`config.mk`:
```
export PLATFORM = asap7
export DESIGN_NAME = tile_draw_engine
export DESIGN_NICKNAME = d
export VERILOG_FILES = /design/src/rtl/tile_draw_pkg.sv /design/src/rtl/tile_draw_engine_pixel_counter.sv /design/src/rtl/tile_draw_engine.sv
export SDC_FILE = /design/constraint.sdc
export NUM_CORES = 1
export LEC_CHECK = 0
export BUFFER_PORTS_ARGS = -buffer_cell BUFx2_ASAP7_75t_R
export CORE_MARGIN = 1
export CORE_UTILIZATION = 60
export CORNER = WC
export CTS_CLUSTER_SIZE = 14
export DETAILED_ROUTE_END_ITERATION = 12
export HOLD_SLACK_MARGIN = 2.0
export PLACE_DENSITY = 0.9
export SYNTH_ARGS = -nofsm -noshare
export SYNTH_HDL_FRONTEND = slang
export SYNTH_SLANG_ARGS = --single-unit
export TNS_END_PERCENT = 30
```
`constraint.sdc`:
```
# times in ps, capacitances in fF
create_clock -name Clock -period 780 [get_ports Clock]
set_input_delay 78 -clock Clock [delete_from_list [all_inputs] [get_ports Clock]]
set_output_delay 78 -clock Clock [all_outputs]
set_load 3 [all_outputs]
```
`src/rtl/tile_draw_pkg.sv`:
```
// ----------------------------------------------------------------------------
// tile_draw_pkg
// Shared definitions for the tile blitter: the draw FSM state encoding,
// default tile geometry, the log2 of the tile dimensions and the resulting
// tile ROM address width ({idx, row, col}).
// Build option: TILE_DRAW_TRANSPARENT_EN (used by tile_draw_engine).
// ----------------------------------------------------------------------------
package tile_draw_pkg;

    typedef enum logic [2:0] {
        S_IDLE  = 3'd0,
        S_FETCH = 3'd1,
        S_LATCH = 3'd2,
        S_PLOT  = 3'd3,
        S_DONE  = 3'd4
    } state_e;

    localparam int TILE_W_DEF = 8;
    localparam int TILE_H_DEF = 8;
    localparam int IDX_W_DEF  = 4;

    localparam int COL_W      = $clog2(TILE_W_DEF);
    localparam int ROW_W      = $clog2(TILE_H_DEF);
    localparam int ROM_ADDR_W = IDX_W_DEF + ROW_W + COL_W;

endpackage

```
`src/rtl/tile_draw_engine_pixel_counter.sv`:
```
// ----------------------------------------------------------------------------
// tile_pixel_counter
// Raster-order col/row walker for one tile. col advances first; when it
// wraps from TILE_W-1 to 0 the row advances.
// Ports:
//   Clock, Resetn   clock, synchronous active-low reset
//   clr_i           restart at col 0, row 0 (wins over en_i)
//   en_i            advance one pixel
//   col_o, row_o    current pixel position inside the tile
//   last_o          current pixel is the final one (col and row at max)
// ----------------------------------------------------------------------------
module tile_pixel_counter #(
    parameter int TILE_W = 8,
    parameter int TILE_H = 8,
    parameter int COL_W  = $clog2(TILE_W),
    parameter int ROW_W  = $clog2(TILE_H)
) (
    input  logic             Clock,
    input  logic             Resetn,
    input  logic             clr_i,
    input  logic             en_i,
    output logic [COL_W-1:0] col_o,
    output logic [ROW_W-1:0] row_o,
    output logic             last_o
);

    logic [COL_W-1:0] col_q, col_d;
    logic [ROW_W-1:0] row_q, row_d;
    logic             row_carry;

    assign row_carry = (col_q == COL_W'(TILE_W - 1));
    assign last_o    = row_carry && (row_q == ROW_W'(TILE_H - 1));
    assign col_o     = col_q;
    assign row_o     = row_q;

    always_comb begin
        col_d = col_q;
        row_d = row_q;
        if (clr_i) begin
            col_d = '0;
            row_d = '0;
        end else if (en_i) begin
            col_d = row_carry ? '0 : col_q + 1'b1;
            row_d = row_carry ? row_q + 1'b1 : row_q;
        end
    end

    always_ff @(posedge Clock) begin
        if (!Resetn) begin
            col_q <= '0;
            row_q <= '0;
        end else begin
            col_q <= col_d;
            row_q <= row_d;
        end
    end

endmodule

```
`src/rtl/tile_draw_engine.sv`:
```
// ----------------------------------------------------------------------------
// tile_draw_engine
// Tile blitter. A Start pulse in IDLE latches the tile origin and index; the
// engine then walks the tile in raster order, reads each colour from a
// synchronous tile ROM and emits it as an (x, y, colour, Plot) write, holding
// the write until the framebuffer raises PlotReady.
// Ports:
//   Clock, Resetn            clock, synchronous active-low reset
//   Start                    draw request, sampled only in IDLE
//   TileX, TileY, TileIdx    tile origin and tile number
//   RomAddr / RomData        {idx,row,col} ROM address; data one cycle later
//   PixX, PixY, PixColor     pixel write data, stable while Plot=1
//   Plot / PlotReady         pixel write valid / framebuffer accept
//   Busy                     high outside IDLE
//   Done                     one-cycle pulse when a tile completes
// Build option: TILE_DRAW_TRANSPARENT_EN -- pixels whose colour equals
//   TRANSP_COLOR are skipped (no Plot) at 2 cycles per pixel.
// ----------------------------------------------------------------------------
module tile_draw_engine
    import tile_draw_pkg::*;
#(
    parameter int TILE_W       = TILE_W_DEF,
    parameter int TILE_H       = TILE_H_DEF,
    parameter int X_W          = 8,
    parameter int Y_W          = 7,
    parameter int COLOR_W      = 3,
    parameter int IDX_W        = IDX_W_DEF,
    parameter int TRANSP_COLOR = 0
) (
    input  logic                                              Clock,
    input  logic                                              Resetn,
    input  logic                                              Start,
    input  logic [X_W-1:0]                                    TileX,
    input  logic [Y_W-1:0]                                    TileY,
    input  logic [IDX_W-1:0]                                  TileIdx,
    output logic [IDX_W+$clog2(TILE_W)+$clog2(TILE_H)-1:0]    RomAddr,
    input  logic [COLOR_W-1:0]                                RomData,
    output logic [X_W-1:0]                                    PixX,
    output logic [Y_W-1:0]                                    PixY,
    output logic [COLOR_W-1:0]                                PixColor,
    output logic                                              Plot,
    input  logic                                              PlotReady,
    output logic                                              Busy,
    output logic                                              Done
);

    localparam int CW = $clog2(TILE_W);
    localparam int RW = $clog2(TILE_H);

`ifdef TILE_DRAW_TRANSPARENT_EN
    localparam bit TranspEn = 1'b1;
`else
    localparam bit TranspEn = 1'b0;
`endif

    state_e             state_q;
    logic [X_W-1:0]     tile_x_q;
    logic [Y_W-1:0]     tile_y_q;
    logic [IDX_W-1:0]   idx_q;
    logic [X_W-1:0]     pix_x_q, pix_x_d;
    logic [Y_W-1:0]     pix_y_q, pix_y_d;
    logic [COLOR_W-1:0] pix_c_q;
    logic               plot_q, busy_q, done_q;

    logic [CW-1:0]      col;
    logic [RW-1:0]      row;
    logic               last_pix;
    logic               cnt_clr, cnt_en, skip;

    tile_pixel_counter #(
        .TILE_W (TILE_W),
        .TILE_H (TILE_H)
    ) u_counter (
        .Clock  (Clock),
        .Resetn (Resetn),
        .clr_i  (cnt_clr),
        .en_i   (cnt_en),
        .col_o  (col),
        .row_o  (row),
        .last_o (last_pix)
    );

    // Transparent pixels are detected on the ROM word seen in LATCH; with the
    // option disabled TranspEn is constant 0 and skip folds away.
    assign skip    = TranspEn && (RomData == COLOR_W'(TRANSP_COLOR));

    // The counter advances on the same edge that retires a pixel, either by
    // a completed write or by a transparent skip.
    assign cnt_clr = (state_q == S_IDLE) && Start;
    assign cnt_en  = ((state_q == S_PLOT) && PlotReady) ||
                     ((state_q == S_LATCH) && skip);

    // Coordinates wrap naturally at the screen width; no clipping.
    assign pix_x_d = tile_x_q + X_W'(col);
    assign pix_y_d = tile_y_q + Y_W'(row);

    assign RomAddr  = {idx_q, row, col};
    assign PixX     = pix_x_q;
    assign PixY     = pix_y_q;
    assign PixColor = pix_c_q;
    assign Plot     = plot_q;
    assign Busy     = busy_q;
    assign Done     = done_q;

    always_ff @(posedge Clock) begin
        if (!Resetn) begin
            state_q  <= S_IDLE;
            tile_x_q <= '0;
            tile_y_q <= '0;
            idx_q    <= '0;
            pix_x_q  <= '0;
            pix_y_q  <= '0;
            pix_c_q  <= '0;
            plot_q   <= 1'b0;
            busy_q   <= 1'b0;
            done_q   <= 1'b0;
        end else begin
            done_q <= 1'b0;
            case (state_q)
                S_IDLE: begin
                    if (Start) begin
                        tile_x_q <= TileX;
                        tile_y_q <= TileY;
                        idx_q    <= TileIdx;
                        busy_q   <= 1'b1;
                        state_q  <= S_FETCH;
                    end
                end
                S_FETCH: begin
                    state_q <= S_LATCH;
                end
                S_LATCH: begin
                    pix_c_q <= RomData;
                    pix_x_q <= pix_x_d;
                    pix_y_q <= pix_y_d;
                    if (skip) begin
                        if (last_pix) begin
                            done_q  <= 1'b1;
                            state_q <= S_DONE;
                        end else begin
                            state_q <= S_FETCH;
                        end
                    end else begin
                        plot_q  <= 1'b1;
                        state_q <= S_PLOT;
                    end
                end
                S_PLOT: begin
                    if (PlotReady) begin
                        plot_q <= 1'b0;
                        if (last_pix) begin
                            done_q  <= 1'b1;
                            state_q <= S_DONE;
                        end else begin
                            state_q <= S_FETCH;
                        end
                    end
                end
                S_DONE: begin
                    busy_q  <= 1'b0;
                    state_q <= S_IDLE;
                end
                default: begin
                    plot_q  <= 1'b0;
                    busy_q  <= 1'b0;
                    state_q <= S_IDLE;
                end
            endcase
        end
    end

endmodule

```
After elaboration in Yosys (flattened, before gate mapping)
Cells that the tools add are included.
{"block": "classes", "addsub": 4, "n_eq_ne": 8, "bitwise": 3, "mux": 10, "n_reduce_logical": 13}
{"operator": "$mux W3", "count": 4}
{"operator": "$pmux W3 S4", "count": 1}
{"operator": "$reduce_and A2 Y1", "count": 5}
{"operator": "$eq A3 B3 Y1 const B", "count": 3}
{"operator": "$add A8 B3 Y8", "count": 1}
{"operator": "$add A7 B3 Y7", "count": 1}
{"operator": "$add A3 B1 Y3 const B", "count": 2}
{"operator": "$eq A3 B2 Y1 const B", "count": 2}
{"operator": "$reduce_or A3 Y1", "count": 2}
{"operator": "$ne A2 B2 Y1 const B", "count": 2}
{"operator": "$eq A3 B1 Y1 const B", "count": 1}
{"operator": "$logic_and A1 B1 Y1", "count": 3}
{"operator": "$logic_not A3 Y1", "count": 1}
{"operator": "$mux W1", "count": 3}
{"operator": "$not A1 Y1", "count": 3}
{"operator": "$pmux W1 S3", "count": 1}
{"operator": "$reduce_and A3 Y1", "count": 1}
{"operator": "$pmux W1 S2", "count": 1}
{"operator": "$reduce_or A2 Y1", "count": 1}
{"block": "totals", "ff_bits": 49, "elab_cells": 50}

Longest topological paths before layout
Gate-level depths: netlist of run 1.
{"block": "depth", "word_depth": 5, "mapped_depth": 7, "ltp_nobuf": 6}

By module
Synthesis of run 1 repeated with hierarchy kept, for this count alone.
{"block": "hier_totals", "hier_cells": 336, "hier_area_um2": 41.538}
{"module": "tile_draw_engine", "n_inst": 1, "cells_each": 297, "seq_area_each_um2": 12.539, "area_each_um2": 36.960}
{"module": "tile_pixel_counter", "n_inst": 1, "cells_each": 39, "seq_area_each_um2": 1.750, "area_each_um2": 4.578}

Least setup slack after synthesis of run 1
No wires, ideal clock.
{"block": "synth_path", "kind": "reg-to-reg", "start": "register u_counter.row_q[1], in the netlist u_counter.row_o[1]", "end": "register pix_y_q[6], in the netlist PixY[6]", "setup_ps": 10.1, "synth_period_minus_slack_ps": 402.5, "required_time_ps": 769.9, "path_stages_with_launch": 7, "setup_slack_ps": 377.5, "t_arrival_ps": 392.5, "path_cell_list": "DFFHQNx1 INVx1 FAx1 MAJx2 OR4x1 AND4x1 OR3x1"}
{"block": "synth_between", "elab_chain_len": 1}
{"element": "start: declaration", "line_no": "tile_draw_engine_pixel_counter.sv:28", "source": "logic [ROW_W-1:0] row_q, row_d;"}
{"element": "start signal: assignment", "line_no": "tile_draw_engine_pixel_counter.sv:54", "source": "row_q <= row_d;"}
{"element": "$add A7 B3 Y7", "line_no": "tile_draw_engine.sv:95", "source": "assign pix_y_d = tile_y_q + Y_W'(row);"}
{"element": "end signal: assignment", "line_no": "tile_draw_engine.sv:135", "source": "pix_y_q <= pix_y_d;"}
{"element": "end: declaration", "line_no": "tile_draw_engine.sv:61", "source": "logic [Y_W-1:0] pix_y_q, pix_y_d;"}
No other way between the ends.
A chain may end at the register's enable or synchronous reset.

Worst setup path in the final report of run 1
{"block": "layout_path", "start": "register state_q[1]", "end": "register pix_y_q[5], in the netlist PixY[5]"}
{"block": "layout_between", "elab_chain_len": 1}
{"element": "start: declaration", "line_no": "tile_draw_engine.sv:56", "source": "state_e state_q;"}
{"element": "start signal: assignment", "line_no": "tile_draw_engine.sv:107", "source": "state_q <= S_IDLE;"}
{"element": "start signal: assignment", "line_no": "tile_draw_engine.sv:126", "source": "state_q <= S_FETCH;"}
{"element": "start signal: assignment", "line_no": "tile_draw_engine.sv:130", "source": "state_q <= S_LATCH;"}
{"element": "$eq A3 B2 Y1", "line_no": "tile_draw_engine.sv:119", "source": "case (state_q)"}
No other way between the ends.

==> results of run 1 <==
cell usage after synthesis, types with 5 or more instances:
cell type and instances:
DFFHQNx1 49, INVx1 47, BUFx2 43, OA211x2 34, AO21x1 21, OR3x1 14, NAND2x1 13, AND4x1 11
AND2x2 8, AND3x1 8, AND5x1 7, NOR2x1 7, OR4x1 7, XNOR2x2 7, OR5x1 5
path summary, 6_finish.rpt:
| kind | start | end | slack, ps |
|---|---|---|---|
| worst max-delay path | state_q[1] | PixY[5] | 297 |
| worst min-delay path | TileY[0] | tile_y_q[0] | 30 |
| worst max register to register | state_q[1] | PixY[5] | 297 |
| worst min register to register | Busy | Busy | 112 |
metal layers:
metal,track usage [%],routed length [µm],vias to the layer above
M7,0,0,-
M3,17.12,314,164
M5,2.785,27,0
M2,17.50,239,1353
M6,0,0,0
M4,3.657,75,30
M1,-,-,1072
stage by stage:
| step | utilization (%) | setup WS, ps | std cells | instance area [µm²] | hold WS (ps) |
|---|---|---|---|---|---|
| CTS | 66.13 | 302.5 | 386 | 41.10 | 28.10 |
| global placement | 64.84 | 321.0 | 378 | 40.30 | 110.8 |
| global route | 66.13 | 282.2 | 386 | 41.10 | 20.88 |
| detailed placement | 64.84 | 315.7 | 378 | 40.30 | 110.0 |
| finish | 66.13 | 297.1 | 386 | 41.10 | 30.03 |
| floorplan | - | 377.5 | 313 | 38.27 | 97.87 |
flip-flops by register name (all words and copies together), names as in the netlist:
| register | count |
|---|---|
| PixX | 8 |
| tile_x_q | 8 |
| PixY | 7 |
| tile_y_q | 7 |
| idx_q | 4 |
| PixColor | 3 |
| state_q | 3 |
| u_counter.col_o | 3 |
| u_counter.row_o | 3 |
| Busy | 1 |
| Done | 1 |
| Plot | 1 |
cell usage in the layout, fill, tap and decap left out, drive strengths merged, types with 3 or more instances in the layout:
cell type / n
XOR2: 3
BUF: 64
NOR2: 7
OR3: 14
AND2: 8
AO21: 21
XNOR2: 7
NOR3: 4
AND5: 7
DFFHQN: 49
OR2: 3
OA211: 34
AND4: 11
NAND2: 14
AND3: 10
INV: 47
OAI21: 4
OR5: 5
OR4: 7
logic make-up (layout without fill, tap and decap cells):
logic type | count (synthesis) | in the layout | synth area share, %
xor gates and xnor gates | 10 | 10 | 4.190
adders and majority gates | 4 | 4 | 1.752
DFF | 49 | 49 | 37.33
buffers and inverters | 96 | 111 | 15.16
AOI/OAI and AO/OA | 64 | 64 | 18.13
and+or+nand+nor | 90 | 90 | 23.43
worst register-to-register path: cells and delay by family, from the launching register on:
| kind | cells | stage delay [ps] |
|---|---|---|
| AND/OR/NAND/NOR | 3 | 210 |
| buffers and inverters | 1 | 94 |
| flip-flops | 1 | 160 |
where the power goes:
group / leakage (nW) / switching, mW / internal (mW) / total (mW)
Combinational: 363 / 0.0156 / 0.0155 / 0.0315
Clock: 12.7 / 0.0180 / 0.0130 / 0.0310
Sequential: 132 / 0.00431 / 0.0659 / 0.0704
final cells by class:
class	instances	share of cell area (%)
multi-input cells	168	44.24
flip-flops and latches	49	34.76
repair buffers	56	9.933
inverters	47	5.002
well taps	58	4.115
clock buffers	8	1.951
==> results.cfg, run 1 <==
[detailed_routing]
ant_nets = 0
vias = 2619
routed_wl_um = 655
avgViaCountPerCell = 6.785
drtIter0Drc = 66
drt_pass1_iterations = 3
wl_per_cell_um = 1.697
drc = 0

[global_routing]
grt_pass1_wl_um = 1098
grt_pass1_vias = 2537
grt.overflow.total = 0
grt_use_total_pct = 8.434
grt_max_degree = 59

[synthesis]
synth_nets = 341
synth_async_sr_flop_share_pct = 0
synth_area_um2 = 38.27
syn_avg_cell_area_um2 = 0.1223
ys_seq_elements = 49
yosysWarnings = 1
netlist_instances = 313
synth-main-ff-cell = DFFHQNx1
synth_top_area_share_pct = 37.33
yosys.area.top_type = DFFHQNx1
synth_area_leaders = DFFHQNx1 (37%), OA211x2 (10%), BUFx2 (8.2%)
synth.yosys.seq_area_share_pct = 37.33
synth.distinct_cells = 30

[die]
io_pins = 57
fp.dieH_um = 9.986
core_um2 = 62.15
dieArea_um2 = 99.72
die_x_um = 9.986
rows = 29
start_util_pct = 61.58

[critical_path]
arrival_ps = 548
crit_fanout = 25
cp_slowest_cell = DFFHQNx1
startpoint_type = register
crit_chain = INVx1 -> AND2x2 -> AND5x1 -> OR3x1
critical-path-top-delay-family = simple AND/OR/NAND/NOR gates
crit_buf_inv = 1
cp_slowest_stage_delay_ps = 160
crit_required_ps = 846
crit_path_end_kind = register
ff2ff_path_depth = 4
critPathKind = register to register
cp_num_cells = 4

[clock_tree]
cts_setup_buffers = 0
numCtsBuffers = 5
cts-root-buf = BUFx2
cts_sinks = 49
cts_tree = done
htreeDepth = 2
ctsHoldBuffers = 0
clockBufferDepth = 2
clock_latency_ps = 85
cts_resized = 0
clk_pin_slew_ps = 66

[timing]
fin_crit_sh_pct = 61.91
tightest_slew_ps = 264.0
setup_tns_ps = 0
report.final.slew_viol_count = 0
slew_headroom_pct = 17.51
fmax_mhz = 2071
fin_skew_ps = 8.163
hold_violations = 0
setup_violations = 0
rsz0062_at_grt = no
fin_crit_ps = 482.9

[cells_and_area]
fillCellCount = 322
diodes = 0
area_growth_pct = 7.389
ff_latch_area_um2 = 14.29
multiInputGateArea_um2 = 18.18
drive_above_1_share_pct = 39.02
final_nets = 355

[pwr]
vdd_drop_max_mv = 0.9410
power_density_nw_per_um2 = 3233
leakagePower_nw = 507.3
total_power_mw = 0.1329

[placement]
gp_congestion = 0.5476
numPortBuffers = 56
dp_hpwl_um = 497.3

[job]
max-cap-violations = 0

[min_path]
hold_depth = 2
holdCritPathClass = input pin to register

[status]
status = finished, final reports clean
Power figures use the tool's default switching activity.
==> run 2: changes to the inputs <==
- CORE_UTILIZATION: 60 -> 51
- PLACE_DENSITY: 0.9 -> 0.82
- clock period: 780 -> 390 ps (I/O delays scaled with it)
==> run 2 against run 1 <==
Net effect:
- sequential power rose by 96%
- combinational power rose by 130%
- clock skew rose by 0.48 ps
- critical path depth did not move
- worst hold slack got worse by 13 ps
==> results.cfg, run 2 (synthesis gave the netlist of run 1 again) <==
[status]
status = finished, final reports clean

[placement]
dp_hpwl_um = 531.5
numPortBuffers = 56
gp_congestion = 0.5556
place_area_um2 = 41.68

[timing]
rsz0062_at_grt = no
fin_crit_sh_pct = 96.02
hold_violations = 0
slew_headroom_pct = 60.59
tightest_slew_ps = 126.1
fmax_mhz = 2670
setup_violations = 0
fin_crit_ps = 374.5
fin_skew_ps = 8.645
report.final.slew_viol_count = 0

[global_routing]
grt_pass1_wl_um = 1182
use_m4_pct = 3.101
m2_usage_pct = 17.75
grt_max_degree = 58
grt_pass1_vias = 2652
grt.overflow.total = 0
grt_busiest_layer = M2
grt_use_total_pct = 7.978
grtUsagem3_pct = 16.13

[die]
die_x_um = 10.66
dieArea_um2 = 113.7
rows = 31
start_util_pct = 53.26
io_pins = 57
fp.dieH_um = 10.66
core_um2 = 71.86

[detailed_routing]
routed_wl_um = 734
avgViaCountPerCell = 6.790
vias = 2879
drt_pass1_iterations = 3
ant_nets = 0
wl_per_cell_um = 1.731
drtIter0Drc = 86
drc = 0

[clock_tree]
cts_tree = done
cts_setup_buffers = 0
htreeDepth = 2
numCtsBuffers = 5
clockBufferDepth = 2
cts_sinks = 49
cts-root-buf = BUFx2
clk_pin_slew_ps = 64
clock_latency_ps = 84

[cells_and_area]
drive_above_1_share_pct = 45.03
area_growth_pct = 13.98
final_nets = 390
final_area_um2 = 43.62
diodes = 0
final_common_cell = BUFx2
final_cell_mix = BUFx2 (93), DFFHQNx1 (49), INVx1 (46)
fillCellCount = 386

[pwr]
vdd_drop_max_mv = 2.162
leakagePower_nw = 544.4
total_power_mw = 0.2599
power_density_nw_per_um2 = 5957

[job]
max-cap-violations = 0

[critical_path]
startpoint_type = register
critPathKind = register to register
crit_fanout = 4
arrival_ps = 435
crit_required_ps = 451
cp_slowest_stage_delay_ps = 112
crit_path_end_kind = register
cp_slowest_cell = DFFHQNx1
crit_chain = OR3x1 -> OR5x1 -> OR4x1 -> NOR2x1

[min_path]
holdCritPathClass = input pin to register
## run 2: cell types whose count changed in the layout (fill, tap and decap cells not counted)
cell	before	now
BUFx2	61	93
BUFx3	0	3
BUFx10	1	0
BUFx4f	2	1
BUFx5	0	1
INVx1	47	46
INVx2	0	1
## run 2: final cells by class
type,instances,area (µm²),area share (%)
flip-flops and latches,49,14.29,32.75
repair buffers,91,6.721,15.41
clock buffers,7,0.5540,1.270
inverters,47,2.070,4.746
well taps,62,1.808,4.144
multi-input cells,168,18.18,41.68
## run 2: timing repair
action	CTS	global route
setup endpoints to repair	0	1
hold endpoints to repair	19	0
resized for setup	0	0
hold buffers	19	0
## run 2: per-stage QoR
step                      utilization (%)  TNS (ps)  setup slack, ps  hold slack, ps  std cells
after floorplan                         -    -4.191           -4.191           70.42        313
after global placement              58.00         0            28.20           94.78        398
after detailed placement            58.00         0            19.19           95.27        398
after CTS                           60.70         0            13.08           16.87        424
after global routing                60.70         0            7.059           12.57        424
final                               60.70         0            15.51           17.28        424
## run 2: final timing paths
check	startpoint	end	slack, ps	cells past startpoint
setup / recovery	u_counter.col_o[1]	Done	16	4
hold / removal	Resetn	Busy	17	3
setup reg to reg	u_counter.col_o[1]	Done	16	4
hold reg to reg	Busy	Busy	99	2
## run 2: worst max-delay path, delay by kind of cell, from the launching register on
family / cells / cell delay (ps)
AND/OR/NAND/NOR: 4 / 239
flip-flops: 1 / 112
## run 2: where the power goes
| group | switching [mW] | internal [mW] | leakage [nW] |
|---|---|---|---|
| clock network | 0.0348 | 0.0159 | 7.54 |
| registers | 0.00606 | 0.132 | 132 |
| logic | 0.0357 | 0.0350 | 405 |
| total | 0.0766 | 0.183 | 544 |
## run 2: per-layer routing
| layer | routed length, µm | part of all wire [%] |
|---|---|---|
| M2 | 264 | 36 |
| M3 | 355 | 48 |
| M4 | 94 | 13 |
| M5 | 19 | 2.6 |
| M6 | 0 | 0 |
| M7 | 0 | 0 |
==> run 3: changes to the inputs <==
- ABC_AREA: default -> 1
- CELL_PAD_IN_SITES_DETAIL_PLACEMENT: default -> 1
- CELL_PAD_IN_SITES_GLOBAL_PLACEMENT: default -> 2
- CORE_UTILIZATION: 51 -> 32
- PLACE_DENSITY: 0.82 -> 0.81
==> run 3 against run 2 <==
Net effect:
- critical endpoint is now PixX[6]
- non-clock buffer count down 4
- register-to-register slack better by 13 ps
- cell count up 6.4%
- first-iteration DRC count down 86%
- setup slack better by 13 ps
- routed wire length down 0.54%
==> results.cfg, run 3 <==
[timing]
fin_crit_sh_pct = 92.68
fin_crit_ps = 361.5
setup_ws_ps = 28.55
fmax_mhz = 2767
rsz0062_at_grt = no
tightest_slew_ps = 123.3
slew_headroom_pct = 61.48
setup_violations = 0
setup_tns_ps = 0
report.final.slew_viol_count = 0
fin_skew_ps = 5.070
hold_violations = 0

[status]
status = finished, final reports clean

[synthesis]
synth_nets = 331
synth-simple-area-share_pct = 17.87
netlist_instances = 303
synth-main-ff-cell = DFFHQNx1
synthTopCellsByCount = DFFHQNx1 (49), INVx1 (46), OA21x2 (41), NAND2x1 (33), NOR2x1 (19)
synth_async_sr_flop_share_pct = 0
synth_adder_area_share_pct = 1.410
synth_compound_area_share_pct = 27.16
synthXorXnorAreaFrac_pct = 2.971
synth_area_leaders = DFFHQNx1 (37%), OA21x2 (11%), NAND2x1 (7.5%)
synth_area_um2 = 38.27
synth_top_area_share_pct = 37.33
synth.yosys.seq_area_share_pct = 37.33
yosys.area.top_type = DFFHQNx1
syn_avg_cell_area_um2 = 0.1263
yosys.cell_count.top_type = DFFHQNx1
ys_seq_elements = 49
synth_comb_area_leader = compound AO/OA/AOI/OAI gates
synth.distinct_cells = 29
yosysWarnings = 1

[placement]
dp_hpwl_um = 572.5
pre_cts_ws_ps = 31.74
numPortBuffers = 56
gp_congestion = 0.5239

[critical_path]
crit_fanout = 3
critical-path-top-delay-family = flip-flops
cp_slowest_stage_delay_ps = 101
cp_slowest_cell = DFFHQNx1
cpMostUsedCell = NOR2x1
crit_required_ps = 472
crit_path_end_kind = register
startpoint_type = register
critPathKind = register to register
crit_buf_inv = 1
crit_chain = NOR2x1 -> INVx1 -> FAx1 -> AOI21x1 -> NOR2x1 -> XNOR2x2 -> OA21x2
arrival_ps = 443

[cells_and_area]
area_growth_pct = 18.06
fillCellCount = 732
final_nets = 398
diodes = 0
multiInputGateArea_um2 = 18.91
final_cell_mix = BUFx2 (84), DFFHQNx1 (49), INVx1 (46)
drive_above_1_share_pct = 45.55
ff_latch_area_um2 = 14.29
final_common_cell = BUFx2
fin_util_pct = 38.35

[die]
core_um2 = 117.8
rows = 40
die_x_um = 12.94
dieArea_um2 = 167.3
start_util_pct = 32.49
fp.dieH_um = 12.94
io_pins = 57

[clock_tree]
cts_setup_buffers = 0
clk_pin_slew_ps = 41
cts_resized = 0
clock_latency_ps = 83
cts-root-buf = BUFx4
cts_tree = done
htreeDepth = 2
cts_sinks = 49
clockBufferDepth = 2
numCtsBuffers = 5

[min_path]
holdCritPathClass = input pin to register

[detailed_routing]
ant_nets = 0
wl_per_cell_um = 1.619
drc = 0
drtIter0Drc = 12
vias = 2559
drt_pass1_iterations = 2
routed_wl_um = 730
avgViaCountPerCell = 5.674

[pwr]
leakagePower_nw = 549.0
vdd_drop_max_mv = 2.432
power_density_nw_per_um2 = 6505

[global_routing]
grt_max_degree = 17
grt_use_total_pct = 5.581
grt_pass1_wl_um = 1207
grt_pass1_vias = 2622
grt.overflow.total = 0

[job]
max-cap-violations = 0
run 3: cells by family after synthesis:
family,after synthesis
and+or+nand+nor,70
xor gates and xnor gates,7
buffers and inverters,77
DFF,49
adders and majority gates,3
AOI/OAI and AO/OA,97
run 3: final cells by class:
type                            instances  share of cell area [%]
Multi-Input combinational cell        177                   41.85
Sequential cell                        49                   31.62
Timing Repair Buffer                   87                   14.26
Tap cell                               80                   5.163
Inverter                               50                   5.002
Clock buffer                            8                   2.097
run 3: what timing repair did:
action / CTS / global route
setup endpoints to repair: 0 / 0
endpoints found under the hold margin: 17 / 0
hold buffers: 16 / 0
run 3: final timing paths:
path                                          from       end  slack, ps  cells past startpoint
worst max-delay path            u_counter.col_o[0]   PixX[6]         29                      7
worst max register to register  u_counter.col_o[0]   PixX[6]         29                      7
worst min-delay path                    TileIdx[2]  idx_q[2]         10                      3
worst min register to register             PixY[1]   PixY[1]         78                      1
run 3: layer usage:
metal / wire length (µm) / global-route usage (%) / part of all wire (%) / vias up
M7: 0 / 0 / 0 / -
M6: 0 / 0 / 0 / 0
M5: 31 / 1.903 / 4.2 / 2
M4: 43 / 1.723 / 5.9 / 40
M3: 349 / 11.23 / 48 / 85
M2: 304 / 12.41 / 42 / 1350
M1: - / - / - / 1082
run 3: tightest hold or removal path: cells and delay by family:
kind,cells,cell delay [ps]
compound gates,2,57
buf+inv,1,23
run 3: power breakdown:
| group | switching, mW | internal, mW |
|---|---|---|
| registers | 0.00884 | 0.135 |
| clock network | 0.0369 | 0.0338 |
| logic | 0.0402 | 0.0386 |
run 3: per-stage QoR:
stage          hold slack, ps  power (mW)  instances  instance area [µm²]
4_1_cts                 7.701      0.2970        451                45.18
5_1_grt                 4.252      0.3041        451                45.18
6_report                9.704      0.2939        451                45.18
3_5_place_dp            78.78      0.2269        427                43.07
2_1_floorplan           54.91      0.2156        303                38.27
3_3_place_gp            78.97      0.2261        427                43.07
